### src/rtl/fls_gen_if.sv
// fls_gen_if: step/seed inputs and sequence outputs of fls_gen (master = driver, slave = generator)
// Signals: i_en step request, i_clr restart, i_d seed, o_f term, o_loaded seeds done, o_ovf sticky overflow, o_cnt term count
interface fls_gen_if #(
    parameter int WIDTH = 7,
    parameter int CNT_W = 8
);
    logic             i_en;
    logic             i_clr;
    logic [WIDTH-1:0] i_d;
    logic [WIDTH-1:0] o_f;
    logic             o_loaded;
    logic             o_ovf;
    logic [CNT_W-1:0] o_cnt;
    modport master (output i_en, i_clr, i_d, input o_f, o_loaded, o_ovf, o_cnt);
    modport slave (input i_en, i_clr, i_d, output o_f, o_loaded, o_ovf, o_cnt);
endinterface

### src/rtl/fls_gen.sv
// fls_gen: order-DEPTH Fibonacci-like sequence generator, one term per rising edge of en
// Ports: clk; rst (async, active-low); bus (fls_gen_if.slave: i_en, i_clr, i_d in; o_f, o_loaded, o_ovf, o_cnt out)
// Macro FLS_SAT_EN: overflowing terms saturate at all-ones instead of wrapping.
module fls_gen #(
    parameter int WIDTH = 7,
    parameter int DEPTH = 2,
    parameter int CNT_W = 8
) (
    input logic      clk,
    input logic      rst,
    fls_gen_if.slave bus
);
    typedef enum logic {S_LOAD, S_RUN} state_t;
    state_t                      r_state, w_state_nx;
    logic [DEPTH-1:0][WIDTH-1:0] r_hist;
    logic [WIDTH-1:0]            r_f, w_f_nx, w_next;
    logic [1:0]                  r_idx, w_idx_nx;
    logic [CNT_W-1:0]            r_cnt, w_cnt_nx;
    logic [WIDTH+1:0]            w_sum;
    logic                        r_ovf, w_ovf_nx, r_en_q, r_armed, w_rise, w_big, w_last;
    // r_armed blocks the first edge after reset release so an en already high then only gets sampled
    assign w_rise = bus.i_en & ~r_en_q & r_armed;
    assign w_last = r_idx == 2'(DEPTH - 1);
    // two guard bits hold the sum of up to four WIDTH-bit terms
    always_comb begin
        w_sum = '0;
        for (int i = 0; i < DEPTH; i++) w_sum = w_sum + {2'b00, r_hist[i]};
    end
    assign w_big = |w_sum[WIDTH+1:WIDTH];
`ifdef FLS_SAT_EN
    assign w_next = w_big ? '1 : w_sum[WIDTH-1:0];
`else
    assign w_next = w_sum[WIDTH-1:0];
`endif
    always_comb begin
        w_state_nx = r_state;
        w_idx_nx   = r_idx;
        w_f_nx     = r_f;
        w_ovf_nx   = r_ovf;
        w_cnt_nx   = r_cnt;
        if (bus.i_clr) begin
            w_state_nx = S_LOAD;
            w_idx_nx   = '0;
            w_f_nx     = '0;
            w_ovf_nx   = 1'b0;
            w_cnt_nx   = '0;
        end else if (w_rise) begin
            w_cnt_nx = &r_cnt ? r_cnt : r_cnt + CNT_W'(1);
            if (r_state == S_LOAD) begin
                w_f_nx     = bus.i_d;
                w_state_nx = w_last ? S_RUN : S_LOAD;
                w_idx_nx   = w_last ? 2'd0 : r_idx + 2'd1;
            end else begin
                w_f_nx   = w_next;
                w_ovf_nx = r_ovf | w_big;
            end
        end
    end
    // the newest history entry always equals the term just presented on f
    always_ff @(posedge clk or negedge rst) begin
        if (!rst) begin
            r_state <= S_LOAD;
            r_idx   <= '0;
            r_f     <= '0;
            r_ovf   <= 1'b0;
            r_cnt   <= '0;
            r_en_q  <= 1'b0;
            r_armed <= 1'b0;
            r_hist  <= '0;
        end else begin
            r_state <= w_state_nx;
            r_idx   <= w_idx_nx;
            r_f     <= w_f_nx;
            r_ovf   <= w_ovf_nx;
            r_cnt   <= w_cnt_nx;
            r_en_q  <= bus.i_en;
            r_armed <= 1'b1;
            if (bus.i_clr)
                r_hist <= '0;
            else if (w_rise)
                r_hist <= {r_hist[DEPTH-2:0], w_f_nx};
        end
    end
    assign bus.o_f      = r_f;
    assign bus.o_loaded = r_state == S_RUN;
    assign bus.o_ovf    = r_ovf;
    assign bus.o_cnt    = r_cnt;
endmodule

### src/flat_wrapper.sv
// flat-port wrapper written by rule: the top's interface ports become plain ports
module fls_gen_flat 
#(
    parameter int WIDTH = 7,
    parameter int DEPTH = 2,
    parameter int CNT_W = 8
)
  (clk, rst, bus_i_en, bus_i_clr, bus_i_d, bus_o_f, bus_o_loaded, bus_o_ovf, bus_o_cnt);
  fls_gen_if #(.WIDTH(WIDTH), .CNT_W(CNT_W)) bus_i ();
  input logic clk;
  input logic rst;
  input wire logic [$bits(bus_i.i_en)-1:0] bus_i_en;
  input wire logic [$bits(bus_i.i_clr)-1:0] bus_i_clr;
  input wire logic [$bits(bus_i.i_d)-1:0] bus_i_d;
  output wire logic [$bits(bus_i.o_f)-1:0] bus_o_f;
  output wire logic [$bits(bus_i.o_loaded)-1:0] bus_o_loaded;
  output wire logic [$bits(bus_i.o_ovf)-1:0] bus_o_ovf;
  output wire logic [$bits(bus_i.o_cnt)-1:0] bus_o_cnt;
  assign bus_i.i_en = bus_i_en;
  assign bus_i.i_clr = bus_i_clr;
  assign bus_i.i_d = bus_i_d;
  assign bus_o_f = bus_i.o_f;
  assign bus_o_loaded = bus_i.o_loaded;
  assign bus_o_ovf = bus_i.o_ovf;
  assign bus_o_cnt = bus_i.o_cnt;
  fls_gen #(.WIDTH(WIDTH), .DEPTH(DEPTH), .CNT_W(CNT_W)) u_core (.clk(clk), .rst(rst), .bus(bus_i));
endmodule
### config.mk
export PLATFORM = asap7
export DESIGN_NAME = fls_gen_flat
export DESIGN_NICKNAME = d
export VERILOG_FILES = /design/src/rtl/fls_gen_if.sv /design/src/rtl/fls_gen.sv /design/src/flat_wrapper.sv
export SDC_FILE = /design/constraint.sdc
export NUM_CORES = 1
export LEC_CHECK = 0
export BUFFER_PORTS_ARGS = -buffer_cell BUFx3_ASAP7_75t_R
export CELL_PAD_IN_SITES_DETAIL_PLACEMENT = 1
export CELL_PAD_IN_SITES_GLOBAL_PLACEMENT = 1
export CORE_ASPECT_RATIO = 0.6
export CORE_UTILIZATION = 43
export CORNER = WC
export DETAILED_ROUTE_END_ITERATION = 8
export PLACE_DENSITY_LB_ADDON = 0.1
export SLEW_MARGIN = 15
export SYNTH_ARGS = -nofsm -noshare
export SYNTH_HDL_FRONTEND = slang
export SYNTH_SLANG_ARGS = --single-unit
### constraint.sdc
# times in ps, capacitances in fF
create_clock -name clk -period 460 [get_ports clk]
set_clock_uncertainty 20 [all_clocks]
set_input_delay 92 -clock clk [delete_from_list [all_inputs] [get_ports clk]]
set_output_delay 92 -clock clk [all_outputs]
set_load 1 [all_outputs]
Word-level counts from Yosys, hierarchy flattened
Index checks and enable logic that the tools add are counted.
{"block": "word_totals", "output_inout_bits": 17, "romBits": 0, "register_bits": 35, "word_cells": 45, "input_bits": 11, "n_memories": 0, "latchBits": 0, "ramBits": 0}
{"block": "op_classes", "add_sub_neg": 3, "n_reduce_logical": 7, "magnitude_cmp": 0, "bitwise": 4, "n_eq_ne": 3, "n_mul": 0, "n_div": 0, "mux": 19, "shift": 0}
{"op": "$mux W14", "count": 2}
{"op": "$mux W8", "count": 3}
{"op": "$mux W7", "count": 3}
{"op": "$add A7 B7 Y8", "count": 1}
{"op": "$add A8 B1 Y8 const B", "count": 1}
{"op": "$mux W2", "count": 4}
{"op": "$reduce_and A8 Y1", "count": 1}
{"op": "$mux W1", "count": 7}
{"op": "$reduce_and A2 Y1", "count": 3}
{"op": "$ne A2 B2 Y1 const B", "count": 2}
{"op": "$reduce_bool A2 Y1", "count": 2}
{"op": "$add A2 B1 Y2 const B", "count": 1}
{"op": "$and A1 B1 Y1", "count": 2}
{"op": "$eq A2 B1 Y1 const B", "count": 1}
{"op": "$reduce_or A2 Y1", "count": 1}
{"op": "$not A1 Y1", "count": 1}
{"op": "$or A1 B1 Y1", "count": 1}

Depth between registers and ports, before layout
Gate-level depths: netlist of run 1.
{"block": "depth", "depth_word": 7, "mapped_depth": 8, "depth_no_buf": 7}

Worst setup path before layout of run 1
Ideal clock, no wire load.
{"block": "synth_path", "path_type": "reg2reg", "from": "register u_core.r_hist[0] in the netlist's numbering", "to": "register u_core.r_hist[6] in the netlist's numbering", "arrival_time_ps": 436.8, "setup_time_ps": 33.0, "n_path_buf": 1, "path_stages_with_launch": 9, "slack_ps": -29.7, "path_cell_list": "DFFASRHQNx1 NOR2x1 FAx1 MAJx2 MAJx2 OR4x1 NAND2x1 OA211x2 BUFx3"}
{"block": "synth_via", "elab_chain_len": 6}
{"item": "start: declaration", "line_no": "fls_gen.sv:15", "source": "logic [DEPTH-1:0][WIDTH-1:0] r_hist;"}
{"item": "start signal: assignment", "line_no": "fls_gen.sv:81", "source": "r_hist <= {r_hist[DEPTH-2:0], w_f_nx};"}
{"item": "$add A7 B7 Y8", "line_no": "fls_gen.sv:27", "source": "for (int i = 0; i < DEPTH; i++) w_sum = w_sum + {2'b00, r_hist[i]};"}
{"item": "$mux W7", "line_no": "fls_gen.sv:49", "source": "if (r_state == S_LOAD) begin"}
{"item": "$mux W7", "line_no": "fls_gen.sv:47", "source": "end else if (w_rise) begin"}
{"item": "$mux W7", "line_no": "fls_gen.sv:41", "source": "if (bus.i_clr) begin"}
{"item": "$mux W14", "line_no": "fls_gen.sv:80", "source": "else if (w_rise)"}
{"item": "$mux W14", "line_no": "fls_gen.sv:78", "source": "if (bus.i_clr)"}
No other way between the ends. The select of a mux whose other input is x is not followed.
A chain may end at the register's enable or synchronous reset.

Final worst setup path of run 1
{"block": "layout_path", "from": "register u_core.r_hist[7] in the netlist's numbering", "to": "register u_core.r_hist[6] in the netlist's numbering"}
The elaborated chain is that of the path after synthesis.

==> metrics.cfg, run 1 <==
[clock_tree]
cts_buffer_depth=2
cts_buffers=5
cts.reportedPaths.clkPinSlew_ps=35
htreeDepth=2
cts.sinks=35
worstSkewPairLatency_ps=80
cts-root-buf=BUFx4
cts_tree=done

[critical_path]
crit_fanout=4
cp.required_ps=494
crit_type=register to register
start_kind=register
cp.arrival_ps=482
r2r_slack_ps=12
worstSetupEndpointType=register

[cells_and_area]
final_cell_mix=TIEHIx1, DFFASRHQNx1, INVx1
n_fill_cell=509
antenna_cells=0
fin_util_pct=53.5
regArea_sq_um=13.3
multi_input_area_sq_um=15.3
syn_to_final_growth_pct=20.6
drive_above_1_share_pct=39.1
nets=308
mostFrequentLayoutCell=TIEHIx1

[die]
dieArea_sq_um=113
start_util_pct=44.3
rows=24
die_w_um=13.1
die_y_um=8.65
io_pins=28
core_sq_um=71.4

[timing]
drv_slew=0
worst_pin_slew_ps=167
finalSetupViolCount=0
rsz0062_at_grt=yes
timing.final.hold_violations=0
timing.final.crit_share_pct=97.3
min_period_ps=448
max_slew_margin_pct=47.8
max_freq_mhz=2230

[power_and_ir_drop]
ir_drop_mv=1.51
finalPower_uw=124
cellLeakagePower_nw=446
cellPowerDensity_mw_per_mm2=3250

[route]
wl_m2_um=303
wl_m4_um=41
wl_um=653
num_vias=2225
vias_per_cell=6.45
routed-wl-m3_um=285
drt_iter0_drc=77
final_antenna_net_count=0
routedWlPerCell_um=1.89
dr.pass1.iters=4
route.detailed.drc=0

[synth]
ys_warn_count=1
syn-cell-area_sq_um=31.7
synth_seq_cells=35
syn_avg_cell_area_sq_um=0.142
syn_inst=223
ys_seq_area_share_pct=41.9
synthDistinctLibCells=36

[global_route]
grt_usage_pct=7.59
m2_usage_pct=20.3
grt_pass1_wl_um=1070
grt-ovfl-total=0
use_m4_pct=2.16
grt-busiest-layer=M2
grt_pass1_vias=2162
grt_use_m3_pct=12.7
grt_max_degree=36

[worst_hold_path]
min_path_type=primary input to asynchronous set/reset pin

[place]
port_buffers=27
place.detailed.hpwl_um=491
gp_congestion=0.510

[flow_run]
cap_violations=0

[outcome]
outcome=finished, final reports clean

[cells by family after synthesis]
group                    after synthesis  synth area share [%]
AO/OA/AOI/OAI                         52                  19.8
XOR/XNOR                              13                  6.86
adder cells (fa/ha/maj)                4                  1.89
buffers and inverters                 53                  9.58
flip-flops                            35                  41.9
other                                  1                 0.138
AND/OR/NAND/NOR                       65                  19.9
[report_power, final]
part	internal (mW)	switching (mW)
sequential	0.0448	0.00197
clock	0.0289	0.0256
combinational	0.00972	0.0126
[worst max-delay path: stages, from the launching register on]
cell and delay (ps):
DFFASRHQNx1 102, NOR2x1 29, FAx1 39, MAJx2 53
MAJx2 51, OR4x1 62, NAND2x1 23, OA211x2 42
[sequential cells by signal (all words and copies together), names as in the netlist]
name / count
u_core.r_idx: 2
u_core.r_hist: 14
u_core.bus.o_loaded: 1
u_core.bus.o_f: 7
u_core.r_en_q: 1
u_core.bus.o_ovf: 1
u_core.bus.o_cnt: 8
u_core.r_armed: 1
[layout make-up]
cell class | count | share of cell area, %
multi-input cells | 134 | 40.1
well taps | 48 | 3.67
repair buffers | 51 | 11.0
clock inverters | 1 | 0.191
flip-flops and latches | 35 | 34.7
inverters | 33 | 3.89
tie cells | 36 | 4.12
clock buffers | 7 | 2.33
[cells in the mapped netlist]
| library cell | count | area [sq um] |
|---|---|---|
| AND2x2 | 10 | 0.875 |
| AND2x4 | 2 | 0.292 |
| AND3x1 | 6 | 0.525 |
| AND3x2 | 1 | 0.102 |
| AND4x1 | 3 | 0.306 |
| AO211x2 | 2 | 0.467 |
| AO21x1 | 12 | 1.05 |
| AO221x1 | 1 | 0.146 |
| AOI211x1 | 1 | 0.175 |
| AOI21x1 | 3 | 0.350 |
| BUFx2 | 17 | 1.24 |
| BUFx3 | 1 | 0.0875 |
| BUFx4f | 1 | 0.117 |
| BUFx6f | 1 | 0.146 |
| DFFASRHQNx1 | 35 | 13.3 |
| FAx1 | 1 | 0.204 |
| INVx1 | 33 | 1.44 |
| MAJx2 | 3 | 0.394 |
| NAND2x1 | 15 | 1.31 |
| NAND3x1 | 1 | 0.160 |
| NOR2x1 | 8 | 0.700 |
| NOR3x1 | 3 | 0.481 |
| OA211x2 | 11 | 1.28 |
| OA21x2 | 10 | 1.02 |
| OA22x2 | 1 | 0.146 |
| OA31x2 | 3 | 0.656 |
| OAI21x1 | 7 | 0.816 |
| OAI22x1 | 1 | 0.146 |
| OR2x2 | 4 | 0.350 |
| OR3x1 | 5 | 0.437 |
| OR4x1 | 5 | 0.510 |
| OR5x1 | 2 | 0.233 |
| TIEHIx1 | 1 | 0.0437 |
| XNOR2x1 | 6 | 1.05 |
| XNOR2x2 | 4 | 0.642 |
| XOR2x2 | 3 | 0.481 |
[path summary, 6_finish.rpt]
kind                              startpoint             endpoint  cells after the start
max reg2reg                 u_core.r_hist[7]     u_core.r_hist[6]                      7
min in group clk                    bus_i_en        u_core.r_en_q                      2
max                         u_core.r_hist[7]     u_core.r_hist[6]                      7
max in group asynchronous                rst  u_core.bus.o_cnt[5]                      1
min reg2reg                u_core.bus.o_f[3]    u_core.bus.o_f[3]                      1
min                                      rst    u_core.r_hist[12]                      1
[through the flow]
step,std cells,hold slack (ps),instance area (sq um),setup TNS (ps),setup WS (ps)
6_report,345,10.6,38.2,0,12.4
2_1_floorplan,258,43.8,33.2,-30.2,-29.7
3_5_place_dp,335,62.8,37.0,0,5.38
4_1_cts,344,12.8,38.1,0,5.71
3_3_place_gp,335,62.7,37.0,0,19.6
5_1_grt,345,10.7,38.2,-0.493,-0.493
[metal layers]
layer | up-vias | share of wire (%)
M6 | 0 | 0
M3 | 96 | 44
M4 | 30 | 6.3
M1 | 827 | -
M7 | - | 0
M5 | 0 | 3.4
M2 | 1272 | 46
[repair_timing]
item,4_1_cts,5_1_grt
setup buffers,0,1
endpoints found under the hold margin,1,0
setup endpoints to repair,1,5
hold buffers,1,0
gates resized for setup,1,2
(Power assumes the default switching activity.)
==> run 2: changes to the inputs <==
==> constraint.sdc (replaced) <==
# times in ps, capacitances in fF
create_clock -name clk -period 460 [get_ports clk]
set_clock_uncertainty 20 [all_clocks]
set_input_delay 46 -clock clk [delete_from_list [all_inputs] [get_ports clk]]
set_output_delay 46 -clock clk [all_outputs]
set_load 1 [all_outputs]
==> run 2 against run 1 <==
  * Total power decreased by 4.4%
  * Critical path type unchanged
  * Maximum frequency is 0.61% higher
  * Die area is the same
  * Utilization increased by 0.22 points
  * Highest routed layer unchanged
  * Critical endpoint is now u_core.bus.o_f[2]
  * Sequential cell count did not move
  * Sequential share of layout area decreased by 0.15 points
==> metrics.cfg, run 2 (synthesis gave the netlist of run 1 again) <==
[outcome]
outcome=finished, final reports clean

[critical_path]
crit_fanout=2  ; -2
cp.arrival_ps=475  ; -7 ps
crit_type=register to register
start_kind=register
cp.required_ps=490  ; -4 ps
worstSetupEndpointType=register

[timing]
fin_tns_setup_ps=0  ; unchanged
drv_slew=0  ; unchanged
hold_slack_ps=10.9  ; +0.249 ps
timing.final.hold_violations=0  ; unchanged
timing.final.crit_share_pct=96.7  ; -0.59 points
min_period_ps=445  ; -2.72 ps
max_freq_mhz=2250  ; +0.61%
worst_pin_slew_ps=242  ; +74.9 ps
fin_ws_ps=15.1  ; +2.72 ps
rsz0062_at_grt=no
finalSetupViolCount=0  ; unchanged
max_slew_margin_pct=24.4  ; -23 points

[cells_and_area]
antenna_cells=0  ; unchanged
regMostFlops=u_core.r_hist
largest_register_ffs=14  ; unchanged
nets=313  ; +1.6%
n_fill_cell=515  ; +1.2%
syn_to_final_growth_pct=21.1
mostFrequentLayoutCell=TIEHIx1
final_cell_mix=TIEHIx1, DFFASRHQNx1, INVx1
drive_above_1_share_pct=39.4  ; +0.35 points

[global_route]
grt_usage_pct=7.42  ; -0.17 points
grt-ovfl-total=0  ; unchanged
grt_max_degree=36  ; unchanged
grt_pass1_wl_um=1040  ; -3.3%
grt_pass1_vias=2076  ; -4.0%

[power_and_ir_drop]
finalPower_uw=118  ; -4.4%
cellLeakagePower_nw=442  ; -0.81%
ir_drop_mv=2.00  ; +33%
cellPowerDensity_mw_per_mm2=3090  ; -4.8%

[clock_tree]
worstSkewPairLatency_ps=79  ; -2 ps
cts.sinks=35  ; unchanged
cts.reportedPaths.clkPinSlew_ps=33  ; -2 ps
cts_buffer_depth=2  ; unchanged
htreeDepth=2  ; unchanged
cts_tree=done
cts-root-buf=BUFx4
cts_buffers=5  ; unchanged

[worst_hold_path]
min_path_type=primary input to register

[die]
io_pins=28  ; unchanged
dieArea_sq_um=113  ; unchanged
die_y_um=8.65  ; unchanged
die_w_um=13.1  ; unchanged
core_sq_um=71.4  ; unchanged
start_util_pct=44.3  ; unchanged
rows=24  ; unchanged

[route]
dr.pass1.iters=4  ; unchanged
route.detailed.drc=0  ; unchanged
num_vias=2191  ; -1.5%
wl_um=647  ; -0.92%
drt_iter0_drc=36  ; -53%
vias_per_cell=6.26  ; -2.9%
final_antenna_net_count=0  ; unchanged
routedWlPerCell_um=1.85  ; -2.3%

[flow_run]
cap_violations=0  ; unchanged

[place]
preCtsSetupSlack_ps=-4.85  ; -10.2 ps
place.detailed.hpwl_um=503  ; +2.4%
gp_congestion=0.529  ; +3.8%
port_buffers=27  ; unchanged

## run 2: cell count changes in the layout (fill, tap and decap cells not counted)
| cell | before | now |
|---|---|---|
| BUFx2 | 23 | 31 |
| BUFx6f | 1 | 0 |
| BUFx8 | 1 | 0 |
| INVx1 | 30 | 32 |
| INVx2 | 3 | 1 |
| INVx3 | 1 | 0 |
## run 2: what timing repair did
action | 4_1_cts | 5_1_grt
setup endpoints to repair | 4 | 4
pin swaps | 0 | 4
cloned | 0 | 0
setup buffers | 1 | 0
endpoints found under the hold margin | 42 | 0
resized for setup | 0 | 1
hold buffers | 8 | 0
## run 2: final cells by class
| type | count | area, sq um | share of cell area, % |
|---|---|---|---|
| tap | 48 | 1.40 | 3.65 |
| clock buffer | 8 | 0.860 | 2.24 |
| multi-input combinational | 134 | 15.3 | 39.9 |
| sequential | 35 | 13.3 | 34.6 |
| inverter | 33 | 1.46 | 3.80 |
| tie | 36 | 1.57 | 4.11 |
| timing repair buffer | 56 | 4.48 | 11.7 |
## run 2: metrics by stage
step           std cells  instance area [sq um]  util (%)
2_1_floorplan        258                   33.2         -
3_3_place_gp         333                   36.8      51.6
3_5_place_dp         333                   36.8      51.6
4_1_cts              350                   38.3      53.7
5_1_grt              350                   38.3      53.7
6_report             350                   38.3      53.7
## run 2: worst paths after layout
kind,start,to,slack [ps],cells past startpoint
max,u_core.r_hist[0],u_core.bus.o_f[2],15,8
min,bus_i_d[3],u_core.bus.o_f[3],11,4
max reg2reg,u_core.r_hist[0],u_core.bus.o_f[2],15,8
min reg2reg,u_core.bus.o_f[4],u_core.bus.o_f[4],62,1
max in group asynchronous,rst,u_core.bus.o_f[3],329,3
min in group asynchronous,rst,u_core.r_hist[12],30,3
## run 2: layer usage
| layer | vias up | GRT usage, % | routed length, um |
|---|---|---|---|
| M3 | 101 | 13.3 | 296 |
| M1 | 837 | - | - |
| M6 | 0 | 0 | 0 |
| M7 | - | 0 | 0 |
| M5 | 0 | 1.84 | 19 |
| M2 | 1226 | 19.0 | 287 |
| M4 | 27 | 2.27 | 44 |
## run 2: critical path: stages (launching register included)
cell and delay (ps):
DFFASRHQNx1 95, NOR2x1 31, FAx1 45, BUFx2 43
XOR2x2 40, XNOR2x2 42, AO21x1 26, AND3x1 43
AO21x1 29
## run 2: report_power, final
part / internal, mW / total, mW / switching [mW]
Sequential: 0.0448 / 0.0468 / 0.00194
Combinational: 0.0101 / 0.0232 / 0.0127
Clock: 0.0257 / 0.0484 / 0.0227
